===== config.mk =====
export PLATFORM = asap7
export DESIGN_NAME = sid_note_sequencer_flat
export DESIGN_NICKNAME = d
export VERILOG_FILES = /design/src/rtl/sid_note_sequencer_if.sv /design/src/rtl/sid_note_sequencer.sv /design/src/flat_wrapper.sv
export SDC_FILE = /design/constraint.sdc
export NUM_CORES = 1
export LEC_CHECK = 0
export BUFFER_PORTS_ARGS = -buffer_cell BUFx2_ASAP7_75t_R
export CORE_MARGIN = 0.75
export CORE_UTILIZATION = 55
export CORNER = TC
export DETAILED_ROUTE_END_ITERATION = 12
export HOLD_SLACK_MARGIN = 2.0
export PLACE_DENSITY_LB_ADDON = 0.1
export REMOVE_ABC_BUFFERS = 1
export SLEW_MARGIN = 0
export SYNTH_ARGS = -nofsm -noshare
export SYNTH_HDL_FRONTEND = slang
export SYNTH_SLANG_ARGS = --single-unit

===== constraint.sdc =====
# times in ps, capacitances in fF
create_clock -name clk -period 440 [get_ports clk]
set_clock_uncertainty 5 [all_clocks]
set_input_delay 44 -clock clk [delete_from_list [all_inputs] [get_ports clk]]
set_output_delay 44 -clock clk [all_outputs]
set_load 2 [all_outputs]

===== src/rtl/sid_note_sequencer_if.sv =====
// Host-side bus of the note sequencer: playback control, note-table writes and sid_top voice outputs.
// With SEQ_LOOP_EN defined, a loop request travels alongside start.
interface sid_note_sequencer_if #(
  parameter int AW = 4
);
  logic          start;
  logic          stop;
  logic [AW:0]   num_notes;
  logic          wr_en;
  logic [AW-1:0] wr_addr;
  logic [63:0]   wr_data;
`ifdef SEQ_LOOP_EN
  logic          loop;
`endif
  logic          busy;
  logic          done;
  logic [AW-1:0] note_idx;
  logic [15:0]   frequency;
  logic [7:0]    duration;
  logic [7:0]    attack;
  logic [7:0]    sustain;
  logic [7:0]    waveform;

`ifdef SEQ_LOOP_EN
  modport master (
    output start, stop, num_notes, wr_en, wr_addr, wr_data, loop,
    input  busy, done, note_idx, frequency, duration, attack, sustain, waveform
  );
  modport slave (
    input  start, stop, num_notes, wr_en, wr_addr, wr_data, loop,
    output busy, done, note_idx, frequency, duration, attack, sustain, waveform
  );
`else
  modport master (
    output start, stop, num_notes, wr_en, wr_addr, wr_data,
    input  busy, done, note_idx, frequency, duration, attack, sustain, waveform
  );
  modport slave (
    input  start, stop, num_notes, wr_en, wr_addr, wr_data,
    output busy, done, note_idx, frequency, duration, attack, sustain, waveform
  );
`endif
endinterface


===== src/rtl/sid_note_sequencer.sv =====
// Plays a note table into sid_top voice registers, timing gate-on/gate-off in coarse ticks.
// Build macro SEQ_LOOP_EN: adds a loop request that wraps the last note back to entry 0.
//
// state      | meaning
// S_IDLE     | waiting for start
// S_LOAD     | one cycle: copy current entry into voice registers, gate on
// S_GATE_ON  | gate held high for on_ticks ticks
// S_GATE_OFF | gate released for off_ticks ticks
// S_DONE     | one cycle: release gate, pulse done, drop busy
module sid_note_sequencer #(
  parameter int DEPTH    = 16,
  parameter int TICK_DIV = 50000,
  parameter int AW       = $clog2(DEPTH)
) (
  input logic                 clk,
  input logic                 rst_n,
  sid_note_sequencer_if.slave bus
);

  localparam int TW = $clog2(TICK_DIV);

  localparam logic [2:0] S_IDLE     = 3'd0;
  localparam logic [2:0] S_LOAD     = 3'd1;
  localparam logic [2:0] S_GATE_ON  = 3'd2;
  localparam logic [2:0] S_GATE_OFF = 3'd3;
  localparam logic [2:0] S_DONE     = 3'd4;

  localparam logic [AW:0]   DEPTH_W  = (AW+1)'(DEPTH);
  localparam logic [TW-1:0] TICK_MAX = TW'(TICK_DIV - 1);

  logic [63:0]   note_tbl [DEPTH];

  logic [2:0]    state_q, state_d;
  logic [AW-1:0] idx_q, idx_d;
  logic [AW:0]   len_q, len_d;
  logic [7:0]    on_cnt_q, on_cnt_d;
  logic [7:0]    off_cnt_q, off_cnt_d;
  logic [TW-1:0] tick_cnt_q, tick_cnt_d;
  logic          busy_q, busy_d;
  logic          done_q, done_d;
  logic [15:0]   freq_q, freq_d;
  logic [7:0]    dur_q, dur_d;
  logic [7:0]    att_q, att_d;
  logic [7:0]    sus_q, sus_d;
  logic [7:0]    wave_q, wave_d;
`ifdef SEQ_LOOP_EN
  logic          loop_q, loop_d;
`endif

  logic [63:0]   entry;
  logic          tick;
  logic          last_note;
  logic          next_note;

  // Table has no reset; a write to the entry being loaded lands after the read.
  always_ff @(posedge clk) begin
    if (bus.wr_en) note_tbl[bus.wr_addr] <= bus.wr_data;
  end

  assign entry     = note_tbl[idx_q];
  assign tick      = (tick_cnt_q == TICK_MAX);
  assign last_note = ({1'b0, idx_q} == (len_q - (AW+1)'(1)));

  always_comb begin
    state_d    = state_q;
    idx_d      = idx_q;
    len_d      = len_q;
    on_cnt_d   = on_cnt_q;
    off_cnt_d  = off_cnt_q;
    tick_cnt_d = tick_cnt_q;
    busy_d     = busy_q;
    done_d     = 1'b0;
    freq_d     = freq_q;
    dur_d      = dur_q;
    att_d      = att_q;
    sus_d      = sus_q;
    wave_d     = wave_q;
`ifdef SEQ_LOOP_EN
    loop_d     = loop_q;
`endif
    next_note  = 1'b0;

    case (state_q)
      S_IDLE: begin
        if (bus.start && !bus.stop) begin
          if (bus.num_notes == '0) begin
            done_d = 1'b1;
          end else begin
            len_d   = (bus.num_notes > DEPTH_W) ? DEPTH_W : bus.num_notes;
            idx_d   = '0;
            busy_d  = 1'b1;
            state_d = S_LOAD;
`ifdef SEQ_LOOP_EN
            loop_d  = bus.loop;
`endif
          end
        end
      end
      S_LOAD: begin
        freq_d    = entry[63:48];
        dur_d     = entry[47:40];
        att_d     = entry[39:32];
        sus_d     = entry[31:24];
        wave_d    = entry[23:16] | 8'h01;
        on_cnt_d  = (entry[15:8] == 8'd0) ? 8'd1 : entry[15:8];
        off_cnt_d = entry[7:0];
        state_d   = S_GATE_ON;
      end
      S_GATE_ON: begin
        if (tick) begin
          on_cnt_d = on_cnt_q - 8'd1;
          if (on_cnt_q == 8'd1) begin
            // Zero release time means legato: keep the gate up into the next note.
            if (off_cnt_q == 8'd0) begin
              next_note = 1'b1;
            end else begin
              wave_d[0] = 1'b0;
              state_d   = S_GATE_OFF;
            end
          end
        end
      end
      S_GATE_OFF: begin
        if (tick) begin
          off_cnt_d = off_cnt_q - 8'd1;
          if (off_cnt_q == 8'd1) next_note = 1'b1;
        end
      end
      S_DONE: begin
        wave_d[0] = 1'b0;
        done_d    = 1'b1;
        busy_d    = 1'b0;
        state_d   = S_IDLE;
      end
      default: state_d = S_IDLE;
    endcase

    if (next_note) begin
      if (last_note) begin
`ifdef SEQ_LOOP_EN
        if (loop_q) begin
          idx_d   = '0;
          state_d = S_LOAD;
        end else begin
          state_d = S_DONE;
        end
`else
        state_d = S_DONE;
`endif
      end else begin
        idx_d   = idx_q + AW'(1);
        state_d = S_LOAD;
      end
    end

    if (bus.stop && (state_q != S_IDLE)) begin
      state_d   = S_IDLE;
      wave_d[0] = 1'b0;
      busy_d    = 1'b0;
      done_d    = 1'b0;
    end

    // LOAD is only ever entered, never held, so state_d == S_LOAD marks entry.
    if (state_d == S_LOAD)
      tick_cnt_d = '0;
    else if ((state_q == S_LOAD) || (state_q == S_GATE_ON) || (state_q == S_GATE_OFF))
      tick_cnt_d = tick ? '0 : (tick_cnt_q + TW'(1));
    else
      tick_cnt_d = '0;
  end

  always_ff @(posedge clk or negedge rst_n) begin
    if (!rst_n) begin
      state_q    <= S_IDLE;
      idx_q      <= '0;
      len_q      <= '0;
      on_cnt_q   <= '0;
      off_cnt_q  <= '0;
      tick_cnt_q <= '0;
      busy_q     <= 1'b0;
      done_q     <= 1'b0;
      freq_q     <= '0;
      dur_q      <= '0;
      att_q      <= '0;
      sus_q      <= '0;
      wave_q     <= '0;
`ifdef SEQ_LOOP_EN
      loop_q     <= 1'b0;
`endif
    end else begin
      state_q    <= state_d;
      idx_q      <= idx_d;
      len_q      <= len_d;
      on_cnt_q   <= on_cnt_d;
      off_cnt_q  <= off_cnt_d;
      tick_cnt_q <= tick_cnt_d;
      busy_q     <= busy_d;
      done_q     <= done_d;
      freq_q     <= freq_d;
      dur_q      <= dur_d;
      att_q      <= att_d;
      sus_q      <= sus_d;
      wave_q     <= wave_d;
`ifdef SEQ_LOOP_EN
      loop_q     <= loop_d;
`endif
    end
  end

  assign bus.busy      = busy_q;
  assign bus.done      = done_q;
  assign bus.note_idx  = idx_q;
  assign bus.frequency = freq_q;
  assign bus.duration  = dur_q;
  assign bus.attack    = att_q;
  assign bus.sustain   = sus_q;
  assign bus.waveform  = wave_q;

endmodule


===== src/flat_wrapper.sv =====
// flat-port wrapper written by rule: the top's interface ports become plain ports
module sid_note_sequencer_flat 
#(
  parameter int DEPTH    = 16,
  parameter int TICK_DIV = 50000,
  parameter int AW       = $clog2(DEPTH)
)
  (clk, rst_n, bus_start, bus_stop, bus_num_notes, bus_wr_en, bus_wr_addr, bus_wr_data, bus_busy, bus_done, bus_note_idx, bus_frequency, bus_duration, bus_attack, bus_sustain, bus_waveform);
  sid_note_sequencer_if #(.AW(AW)) bus_i ();
  input logic clk;
  input logic rst_n;
  input wire logic [$bits(bus_i.start)-1:0] bus_start;
  input wire logic [$bits(bus_i.stop)-1:0] bus_stop;
  input wire logic [$bits(bus_i.num_notes)-1:0] bus_num_notes;
  input wire logic [$bits(bus_i.wr_en)-1:0] bus_wr_en;
  input wire logic [$bits(bus_i.wr_addr)-1:0] bus_wr_addr;
  input wire logic [$bits(bus_i.wr_data)-1:0] bus_wr_data;
  output wire logic [$bits(bus_i.busy)-1:0] bus_busy;
  output wire logic [$bits(bus_i.done)-1:0] bus_done;
  output wire logic [$bits(bus_i.note_idx)-1:0] bus_note_idx;
  output wire logic [$bits(bus_i.frequency)-1:0] bus_frequency;
  output wire logic [$bits(bus_i.duration)-1:0] bus_duration;
  output wire logic [$bits(bus_i.attack)-1:0] bus_attack;
  output wire logic [$bits(bus_i.sustain)-1:0] bus_sustain;
  output wire logic [$bits(bus_i.waveform)-1:0] bus_waveform;
  assign bus_i.start = bus_start;
  assign bus_i.stop = bus_stop;
  assign bus_i.num_notes = bus_num_notes;
  assign bus_i.wr_en = bus_wr_en;
  assign bus_i.wr_addr = bus_wr_addr;
  assign bus_i.wr_data = bus_wr_data;
  assign bus_busy = bus_i.busy;
  assign bus_done = bus_i.done;
  assign bus_note_idx = bus_i.note_idx;
  assign bus_frequency = bus_i.frequency;
  assign bus_duration = bus_i.duration;
  assign bus_attack = bus_i.attack;
  assign bus_sustain = bus_i.sustain;
  assign bus_waveform = bus_i.waveform;
  sid_note_sequencer #(.DEPTH(DEPTH), .TICK_DIV(TICK_DIV), .AW(AW)) u_core (.clk(clk), .rst_n(rst_n), .bus(bus_i));
endmodule

==> results of run 1 <==
==> what timing repair did <==
item                                    4_1_cts  5_1_grt
hold endpoints to repair                   1054        0
setup buffers                                 0        1
endpoints found under the setup margin        0        1
hold buffers                                277        0
==> metal layers <==
| metal | global-route usage | up-vias |
|---|---|---|
| M1 | - | 17250 |
| M2 | 0.3435 | 25940 |
| M3 | 0.2744 | 2616 |
| M4 | 0.02135 | 212 |
| M5 | 0.01393 | 0 |
| M6 | 0 | 0 |
| M7 | 0 | - |
==> worst max-delay path by stage <==
stage	startpoint	to	slack, ps	cells past startpoint
2_1_floorplan	u_core.bus.note_idx[1]	u_core.on_cnt_q[0]	-1031	8
3_3_place_gp	u_core.bus.note_idx[1]	u_core.on_cnt_q[0]	23	9
4_1_cts	u_core.bus.note_idx[1]	u_core.on_cnt_q[0]	8	9
6_report	u_core.bus.note_idx[0]	u_core.bus.frequency[2]	13	8
3_5_place_dp	u_core.bus.note_idx[1]	u_core.on_cnt_q[0]	23	9
5_1_grt	u_core.bus.note_idx[0]	u_core.bus.frequency[2]	5	8
==> worst max-delay path: stages (launching register included) <==
cell and delay, ps:
DFFASRHQNx1 86, BUFx6f 36, AND2x2 30, BUFx6f 36, BUFx3 58, AO221x1 39, OA211x2 37, OR3x1 34
OAI21x1 10
==> sequential cells by signal (all words and copies together), names as in the netlist, 5 cells and up <==
signal,cells
u_core.note_tbl,1008
u_core.bus.frequency,16
u_core.tick_cnt_q,16
u_core.bus.attack,8
u_core.bus.duration,8
u_core.bus.sustain,8
u_core.bus.waveform,8
u_core.off_cnt_q,8
u_core.on_cnt_q,8
u_core.len_q,5
==> cell usage in the layout (no fill, tap or decap), types with 4 or more instances in the layout <==
cell / synthesis / final
AO21x1: 1091 / 1091
NOR2x1: 1018 / 1018
DFFHQNx1: 1008 / 1008
BUFx2: 475 / 417
AO221x1: 306 / 306
OA211x2: 228 / 228
OR2x2: 111 / 111
DFFASRHQNx1: 94 / 94
TIEHIx1: 1 / 94
INVx1: 84 / 81
OR3x1: 69 / 69
AND2x2: 61 / 61
OAI21x1: 60 / 60
AND3x1: 54 / 54
BUFx16f: 0 / 54
BUFx3: 0 / 54
BUFx6f: 0 / 54
NAND2x1: 42 / 42
OA21x2: 26 / 26
AOI22x1: 22 / 22
BUFx4f: 0 / 18
BUFx10: 0 / 15
AND4x1: 13 / 13
AO22x1: 13 / 13
INVx3: 0 / 9
AO222x2: 8 / 8
AOI221x1: 8 / 8
OR5x1: 7 / 7
AO32x1: 6 / 6
AOI21x1: 6 / 6
AND5x1: 5 / 5
BUFx8: 0 / 5
INVx4: 0 / 4
AO31x2: 4 / 4
==> final cells by class <==
cell class              count  area share
inverters                  84    0.005218
tie cells                  94    0.005660
well taps                 323     0.01297
multi-input cells        3179      0.4284
clock inverters            13    0.001525
flip-flops and latches   1102      0.4537
clock buffers              95     0.03101
repair buffers            524     0.06154
==> kinds of logic after synthesis <==
kind of cell,count (synthesis),synth area share
flops,1102,0.4853
other cells,1,0.00006441
buf+inv,559,0.05640
xor+xnor,5,0.001202
compound gates,1789,0.2775
simple gates,1385,0.1796
==> where the power goes <==
| part | switching (mW) | internal [mW] |
|---|---|---|
| Combinational | 0.719 | 1.15 |
| Clock | 1.03 | 1.06 |
| Sequential | 0.553 | 4.17 |
==> per-stage QoR <==
step | setup TNS (ps) | setup WS [ps] | power [mW] | utilization | cells
after floorplan | -140009 | -1031 | 6.302 | - | 4459
after global placement | 0 | 23.16 | 6.585 | 0.5582 | 5028
after detailed placement | 0 | 23.13 | 6.599 | 0.5582 | 5028
after CTS | 0 | 7.689 | 8.699 | 0.5941 | 5413
after global routing | 0 | 5.139 | 8.921 | 0.5942 | 5414
final | 0 | 12.60 | 8.688 | 0.5942 | 5414
==> metrics.md, run 1 <==
| Metric | Value |
|---|---|
| Dpl cell area | `682.4 um^2` |
| WS Path Type | `reg -> reg` |
| R2r worst-path depth | `8` |
| ANT nets after route | `0` |
| Top post-synthesis cells by count | `1,091 x AO21x1, 1,018 x NOR2x1, 1,008 x DFFHQNx1` |
| Yosys cell types | `37` |
| Share of synthesized flip-flops with an asynchronous set or reset | `0.08530` |
| Max Slew Vio Count | `0` |
| Final Routed Wirelength | `roughly 15,000 um` |
| CTS buffer count | `58` |
| Port bufs | `130` |
| CTS tree | `built` |
| # fillers | `6,333` |
| Via count | `46,020` |
| Mapped Cells | `just under 5,000` |
| FF/Latch Area | `329.6 um^2` |
| Hold/Removal Path Class | `in -> reg` |
| Critical Path Fanout Max | `41` |
| Syn. warnings | `1` |
| Wire length on M2 | `6235 um` |
| Die extent in x | `~37 um` |
| Gpl congestion | `0.5510` |
| Initial DRC Count | `1,284` |
| Crit path DAT | `504 ps` |
| Final HPWL DP | `8298 um` |
| GRT overflow | `0` |
| I/O Pins | `132` |
| Final Hold Fails | `0` |
| Data required time of the critical path | `roughly 520 ps` |
| Initial Util | `0.5555` |
| Max Root-Sink Buffers | `3` |
| Vias/cell | `around 8.5` |
| Gr usage total | `0.1344` |
| Min-Delay Startpoint | `bus_wr_data[7]` |
| CTS sink count | `1,102` |
| Sequential area share after synthesis | `0.4853` |
| # setup viols final | `0` |
| Avg WL per Cell | `2.850 um` |
| Leak pwr | `~600 nW` |
| Fmax | `roughly 2300 MHz` |
| Fin nets | `5,121` |
| Area of the multi-input gates | `between 300 and 400 um^2` |
| Biggest area consumer among synthesized cells | `DFFHQNx1` |
| Core area | `0.001223 mm^2` |
| Vias in the first global route | `40,060` |
| Max-slew headroom | `0.2155` |
| Share of cells above drive strength 1 | `0.2131` |
| Post-CTS resize count | `0` |
| Layout area overhead | `6.967%` |
| Root Driver | `BUFx8` |
| Slew @ Worst Pin | `251.0 ps` |
| M3 Routed Length | `7463 um` |
| Startpoint types | `flip-flop` |
| Tcrit/Tclk final | `0.9714` |
| Synth Area per Inst | `0.1403 um^2` |
| Status | `finished clean` |
| CTS clock-pin slew for the worst setup and hold paths | `19 ps` |
| MaxCap Viol Count | `0` |
| Worst hold path cell count | `4` |
| RSZ-0062 raised after global routing | `no` |
| Register-to-register path setup slack | `13 ps` |
| Design area | `726.4 um^2` |
| Hold Path End | `u_core.note_tbl[1][7]` |
| Critical Path End Type | `flip-flop` |
| Worst-skew pair later-pin latency | `113 ps` |
| M4 routed WL | `between 1500 and 2000 um` |
| Synth Cell Area | `679.1 um^2` |
| Antenna diode count | `0` |
| Synth Register Bits | `1,102` |
| Most frequent cell after synthesis | `AO21x1` |
| Top Metal Used | `M5` |
| Primary FF master, synth | `DFFHQNx1` |
| Drc violations | `0` |
| Power Dens Cells | `11,960 mW/mm^2` |
| Minimum clock period | `427.4 ps` |
| H-Tree Level Count | `2` |
| Worst reg2reg endpoint | `u_core.bus.frequency[2]` |
| First-pass DRT Iterations | `4` |
| Die area | `approximately 0.0013 mm^2` |
| Hold WS | `10.56 ps` |
| Worst IR drop on VDD | `~4.7 mV` |
| Chip height | `36.64 um` |
| Top-area cell type share of the netlist area | `0.4328` |
| Largest cells by area after synthesis | `DFFHQNx1 43%, AO21x1 14%, NOR2x1 13%, AO221x1 6.6%, DFFASRHQNx1 5.2%` |
| FF-to-FF Start | `u_core.bus.note_idx[0]` |
| First-pass GRT wire length | `about 23,000 um` |
| Placement row count | `129` |
| Largest net degree at the start of global routing | `between 90 and 100` |
No activity file was read; power rests on OpenSTA's default activity.
==> run 2: changes to the inputs <==
CTS_BUF_LIST = BUFx4_ASAP7_75t_R   (was default)
==> run 2 against run 1 <==
  * Flip-flop and latch count is the same
  * Sequential power is essentially flat
  * Wire length grew 2.5%
  * Total power grew 3.0%
  * Final area grew 2.4%
  * Via count grew 3.1%
  * First-iteration DRC count shrank 7.6%
  * Utilization grew 1.4 points
  * Fmax grew 0.10%
  * Highest routed layer unchanged
==> metrics.md, run 2 (synthesis results as in run 1) <==
| Metric | Value |
|---|---|
| CTS sink count | `1,102 (unchanged)` |
| CP peak stage delay | `85 ps (about the same)` |
| Startpoint types | `flip-flop` |
| Most used cell, CP | `BUFx6f` |
| Total power | `8.949 mW (+3.0%)` |
| Gr usage total | `0.1387 (+0.004388)` |
| Final Hold Fails | `0 (unchanged)` |
| RSZ-0062 raised after global routing | `no` |
| Leak pwr | `595.7 nW (+1.8%)` |
| Critical Path Fanout Max | `41 (unchanged)` |
| WP depth | `8 (unchanged)` |
| Max-slew headroom | `0.4004 (+0.1849)` |
| Largest net degree at the start of global routing | `91 (unchanged)` |
| Final HPWL DP | `8298 um (unchanged)` |
| Die area | `0.001342 mm^2 (unchanged)` |
| CTS tree | `built` |
| H-Tree Level Count | `4 (+2)` |
| Tcrit/Tclk final | `0.9704 (-0.001003)` |
| Root Driver | `BUFx4` |
| Worst-skew pair later-pin latency | `131 ps (+18 ps)` |
| GRT overflow | `0 (unchanged)` |
| Die extent in x | `36.64 um (unchanged)` |
| Worst reg2reg endpoint | `u_core.bus.waveform[3]` |
| Register-to-register path setup slack | `13 ps (about the same)` |
| M3 Routed Length | `7608 um (+1.9%)` |
| Gpl congestion | `0.5510 (unchanged)` |
| Fmax | `2342 MHz (+0.10%)` |
| Crit path DAT | `526 ps (+22 ps)` |
| Power Dens Cells | `12,030 mW/mm^2 (+0.59%)` |
| Setup TNS | `0 ps (unchanged)` |
| Fin nets | `5,357 (+4.6%)` |
| Drc violations | `0 (unchanged)` |
| # setup viols final | `0 (unchanged)` |
| Worst path top cell family by delay | `buffers and inverters` |
| Hold WS | `16.34 ps (+5.784 ps)` |
| Avg WL per Cell | `2.750 um (-3.5%)` |
| Max Slew Vio Count | `0 (unchanged)` |
| CTS buffer count | `190 (+230%)` |
| Critical-path top delay cell | `DFFASRHQNx1` |
| Via count | `47,460 (+3.1%)` |
| Final Routed Wirelength | `15,820 um (+2.5%)` |
| Critical Path End Type | `flip-flop` |
| Share of cells above drive strength 1 | `0.2620 (+0.04885)` |
| Hold/Removal Path Class | `in -> reg` |
| Wire length on M2 | `6227 um (-0.13%)` |
| Crit path from | `u_core.bus.note_idx[0]` |
| I/O Pins | `132 (unchanged)` |
| Initial DRC Count | `1,187 (-7.6%)` |
| WS Path Type | `reg -> reg` |
| Core area | `0.001223 mm^2 (unchanged)` |
| First-pass GRT wire length | `23,720 um (+2.8%)` |
| Largest Register | `u_core.note_tbl` |
| Vias in the first global route | `41,910 (+4.6%)` |
| Data required time of the critical path | `539 ps (+23 ps)` |
| Port bufs | `130 (unchanged)` |
| Top Metal Used | `M5` |
| MaxCap Viol Count | `0 (unchanged)` |
| Layout area overhead | `9.537%` |
| Chip height | `36.64 um (unchanged)` |
| M4 routed WL | `1654 um (+9.0%)` |
| Vias/cell | `8.252 (-2.9%)` |
| Most frequent cells in the layout | `1,091 x AO21x1, 1,018 x NOR2x1, 1,008 x DFFHQNx1` |
| CTS clock-pin slew for the worst setup and hold paths | `19 ps (about the same)` |
| Minimum clock period | `427.0 ps (-0.4412 ps)` |
| Initial Util | `0.5555 (unchanged)` |
| FF-to-FF Start | `u_core.bus.note_idx[0]` |
| Antenna diode count | `0 (unchanged)` |
| Slew @ Worst Pin | `191.9 ps (-59.17 ps)` |
| Placement row count | `129 (unchanged)` |
| CP Cell Sequence | `BUFx6f > AND2x2 > BUFx6f > BUFx3 > AO221x1 > OA211x2 > OR3x1 > OAI21x1` |
| Worst Path Buf+Inv | `3 (unchanged)` |
| Max FFs per register | `1,008 (unchanged)` |
| Status | `finished clean` |
| Commonest non-fill, non-tap cell in the layout | `AO21x1` |
| Max Root-Sink Buffers | `3 (unchanged)` |
| ANT nets after route | `0 (unchanged)` |
| CP endpoint | `u_core.bus.waveform[3]` |
| R2r worst-path depth | `8 (unchanged)` |
| First-pass DRT Iterations | `4 (unchanged)` |
| Worst IR drop on VDD | `2.795 mV (-41%)` |
==> run 2: cell types whose count changed in the layout (fill, tap and decap cells not counted), moves of 5 or more <==
| cell | change |
|---|---|
| BUFx4 | +306 |
| BUFx2 | +91 |
| BUFx16f | -54 |
| INVx2 | +30 |
| BUFx4f | -18 |
| BUFx10 | -7 |
| INVx3 | -5 |
==> run 2: stage by stage <==
step	util	setup slack [ps]	area, um^2	cells
after global placement	0.5582	23.16	682.4	5028
final	0.6085	13.04	743.9	5751
after detailed placement	0.5582	23.13	682.4	5028
after global routing	0.6085	0.5320	743.9	5751
after floorplan	-	-1031	648.5	4459
after CTS	0.6083	17.51	743.7	5749
==> run 2: timing repair <==
| item | CTS | global route |
|---|---|---|
| hold endpoints to repair | 1111 | 1 |
| setup buffers | 2 | 0 |
| setup endpoints to repair | 1 | 0 |
| hold buffers | 378 | 2 |
==> run 2: power by group <==
part	internal (mW)	total, mW	switching (mW)
clock network	1.24	2.33	1.09
logic	1.17	1.89	0.726
registers	4.17	4.73	0.554
total	6.58	8.95	2.37
==> run 2: final cells by class <==
| cell class | count | area, um^2 |
|---|---|---|
| Fill cell | 6487 | 478.7 |
| Sequential cell | 1102 | 329.6 |
| Multi-Input combinational cell | 3179 | 311.2 |
| Timing Repair Buffer | 628 | 52.40 |
| Clock buffer | 306 | 31.23 |
| Tap cell | 323 | 9.419 |
| Tie cell | 94 | 4.112 |
| Inverter | 84 | 3.791 |
| Clock inverter | 35 | 2.158 |
==> run 2: layer usage <==
layer / vias to the layer above / track usage
M1: 17820 / -
M7: - / 0
M2: 26460 / 0.3457
M6: 0 / 0
M5: 0 / 0.02473
M4: 355 / 0.02716
M3: 2823 / 0.2792
==> run 2: tightest hold or removal path: stages <==
cell    delay, ps
BUFx2          13
BUFx2          24
NOR2x1         17
AND2x2         37
AO21x1         28
==> run 2: worst min path at each step <==
stage                                     start                       to  slack (ps)  cells after the start
after global routing             bus_wr_addr[2]  u_core.note_tbl[10][33]           2                      5
after CTS                             bus_start          u_core.bus.busy           3                      6
after floorplan                           rst_n     u_core.bus.attack[0]          18                      0
final                            bus_wr_addr[2]  u_core.note_tbl[10][33]          16                      5
after detailed placement  u_core.bus.sustain[1]    u_core.bus.sustain[1]          52                      1
after global placement    u_core.bus.sustain[6]    u_core.bus.sustain[6]          51                      1
==> run 3: changes to the inputs <==
CORE_MARGIN = default   (was 0.75)
==> run 3 against run 2 <==
  * Die area increased by 2.7%
  * Combinational power is essentially flat
  * Sequential share of layout area about the same
  * Total power is 0.67% lower
  * Clock power down 3%
  * Cell count did not move
  * Critical endpoint is now u_core.on_cnt_q[0]
  * Flip-flop and latch count is the same
  * Register-to-register slack about the same
  * Highest routed layer unchanged
  * Critical path depth up 1
  * First-iteration DRC count grew 0.59%
  * Worst hold slack better by 1.7 ps
  * Fmax about the same
==> metrics.md, run 3 (synthesis results as in run 1) <==
| Metric | Value |
|---|---|
| Register-to-register path setup slack | `13 ps (about the same)` |
| Reg power frac | `0.532 (+0.004)` |
| CTS buffer count | `189 (-0.53%)` |
| Fin nets | `5,371 (+0.26%)` |
| I/O Pins | `132 (unchanged)` |
| Area of the multi-input gates | `311.2 um^2 (unchanged)` |
| Die extent in x | `37.14 um (+1.4%)` |
| Data required time of the critical path | `536 ps (-3 ps)` |
| Initial DRC Count | `1,194 (+0.59%)` |
| Critical Path Fanout Max | `23 (-44%)` |
| Die area | `0.001379 mm^2 (+2.7%)` |
| R2r worst-path depth | `9 (+1)` |
| Leak pwr | `599.1 nW (+0.57%)` |
| Root Driver | `BUFx4` |
| Max Slew Vio Count | `0 (unchanged)` |
| Vias/cell | `8.282 (+0.36%)` |
| Port bufs | `130 (unchanged)` |
| Status | `finished clean` |
| CP peak stage delay | `89 ps (+4 ps)` |
| Worst IR drop on VDD | `3.082 mV (+10%)` |
| Hold/Removal Path Class | `in -> reg` |
| Comb power frac | `0.213 (+0.002)` |
| Gpl congestion | `0.5557 (+0.85%)` |
| GRT overflow | `0 (unchanged)` |
| Largest net degree at the start of global routing | `126 (+38%)` |
| M4 routed WL | `1679 um (+1.5%)` |
| Share of cells above drive strength 1 | `0.2620 (unchanged)` |
| Power Dens Cells | `11,940 mW/mm^2 (-0.74%)` |
| CP Cell Sequence | `INVx1 > BUFx3 > OA211x2 > OR3x1 > OA211x2 > AO31x2 > OR5x1 > OA31x2 > AOI221x1` |
| Minimum clock period | `426.8 ps (-0.1489 ps)` |
| WS Path Type | `reg -> reg` |
| Slew @ Worst Pin | `255.3 ps (+63.43 ps)` |
| Avg WL per Cell | `2.754 um (+0.13%)` |
| Wire length on M2 | `6221 um (about the same)` |
| Net Switching | `2.361 mW (-0.26%)` |
| RSZ-0062 raised after global routing | `no` |
| CTS tree | `built` |
| Vias in the first global route | `41,690 (-0.54%)` |
| Critical-path top delay cell | `DFFASRHQNx1` |
| Worst-skew pair later-pin latency | `130 ps (about the same)` |
| Gr usage total | `0.1340 (-0.004766)` |
| First-pass DRT Iterations | `5 (+1)` |
| CP endpoint | `u_core.on_cnt_q[0]` |
| P_int | `6.528 mW (-0.82%)` |
| Largest Register | `u_core.note_tbl` |
| Tcrit/Tclk final | `0.9700 (about the same)` |
| Initial Util | `0.5555 (unchanged)` |
| FF/Latch Area | `329.6 um^2 (unchanged)` |
| Layout area overhead | `9.610% (about the same)` |
| Clock share of power | `0.255 (-0.005)` |
| Max Root-Sink Buffers | `3 (unchanged)` |
| ANT nets after route | `0 (unchanged)` |
| Via count | `47,630 (+0.36%)` |
| # fillers | `6,441 (-0.71%)` |
| Placement row count | `129 (unchanged)` |
| Switch share | `0.2656 (+0.001092)` |
| Commonest non-fill, non-tap cell in the layout | `AO21x1` |
| Crit path from | `u_core.bus.note_idx[0]` |
| Most frequent cells in the layout | `1,091 x AO21x1, 1,018 x NOR2x1, 1,008 x DFFHQNx1` |
| H-Tree Level Count | `4 (unchanged)` |
| Chip height | `37.14 um (+1.4%)` |
| First-pass GRT wire length | `23,660 um (-0.24%)` |
| Max-slew headroom | `0.2022 (-0.1982)` |
| Critical Path End Type | `flip-flop` |
| MaxCap Viol Count | `0 (unchanged)` |
| Startpoint types | `flip-flop` |
| Final Hold Fails | `0 (unchanged)` |
| CTS clock-pin slew for the worst setup and hold paths | `18 ps (about the same)` |
| # setup viols final | `0 (unchanged)` |
| Final WS setup | `13.19 ps (+0.1489 ps)` |
| Core area | `0.001223 mm^2 (unchanged)` |
| Worst reg2reg endpoint | `u_core.on_cnt_q[0]` |
| Final Routed Wirelength | `15,840 um (+0.13%)` |
| Fin util | `0.6089 (about the same)` |
| CTS sink count | `1,102 (unchanged)` |
| Most used cell, CP | `OA211x2` |
| FF-to-FF Start | `u_core.bus.note_idx[0]` |
| Setup TNS | `0 ps (unchanged)` |
| Crit path DAT | `523 ps (-3 ps)` |
| Final HPWL DP | `8499 um (+2.4%)` |
| Max FFs per register | `1,008 (unchanged)` |
| Place WS | `28.38 ps (+5.246 ps)` |
| Fmax | `2343 MHz (about the same)` |
| M3 Routed Length | `7591 um (-0.22%)` |
| Drc violations | `0 (unchanged)` |
| Antenna diode count | `0 (unchanged)` |
-- run 3: how the worst min path moves through the flow --
stage	slack (ps)	cells after the start	endpoint	from
after CTS	3	7	u_core.note_tbl[0][30]	bus_wr_addr[0]
after global placement	52	1	u_core.bus.waveform[1]	u_core.bus.waveform[1]
after detailed placement	52	1	u_core.bus.frequency[10]	u_core.bus.frequency[10]
after floorplan	18	0	u_core.bus.attack[0]	rst_n
final	18	7	u_core.len_q[1]	bus_num_notes[1]
after global routing	2	6	u_core.note_tbl[1][0]	bus_wr_en
-- run 3: timing repair --
action | 4_1_cts | 5_1_grt
setup buffers | 0 | 3
endpoints found under the hold margin | 1095 | 0
endpoints found under the setup margin | 0 | 1
hold buffers | 377 | 0
-- run 3: metal layers --
| layer | share of wire | global-route usage | up-vias |
|---|---|---|---|
| M6 | 0 | 0 | 0 |
| M3 | 0.48 | 0.2692 | 2911 |
| M1 | - | - | 17830 |
| M4 | 0.11 | 0.02724 | 363 |
| M2 | 0.39 | 0.3340 | 26530 |
| M5 | 0.022 | 0.02391 | 0 |
| M7 | 0 | 0 | - |
-- run 3: area by class of cell --
| type | instances | area share |
|---|---|---|
| clock inverter | 34 | 0.002879 |
| clock buffer | 292 | 0.04004 |
| multi-input combinational | 3179 | 0.4181 |
| inverter | 84 | 0.005093 |
| timing repair buffer | 643 | 0.07300 |
| tap | 323 | 0.01265 |
| sequential | 1102 | 0.4427 |
| tie | 94 | 0.005524 |
-- run 3: power groups by stage --
stage	sequential (mW)	combinational, mW	clock, mW
3_5_place_dp	4.82	1.79	0
3_3_place_gp	4.82	1.77	0
2_1_floorplan	4.75	1.55	0
6_report	4.73	1.89	2.27
4_1_cts	4.72	1.89	2.28
5_1_grt	4.77	1.99	2.39
-- run 3: per-stage QoR --
step | instances | hold WS (ps) | cell area (um^2) | power (mW)
floorplan | 4459 | 17.84 | 648.5 | 6.302
global placement | 5045 | 51.61 | 684.5 | 6.589
detailed placement | 5045 | 51.57 | 684.5 | 6.602
CTS | 5748 | 2.543 | 744.0 | 8.888
global route | 5751 | 2.377 | 744.4 | 9.144
finish | 5751 | 18.04 | 744.4 | 8.889
-- run 3: critical path, delay by kind of cell, from the launching register on --
kind	cells	cell delay, ps
simple gates	2	75
buf+inv	2	67
flops	1	89
compound gates	5	157
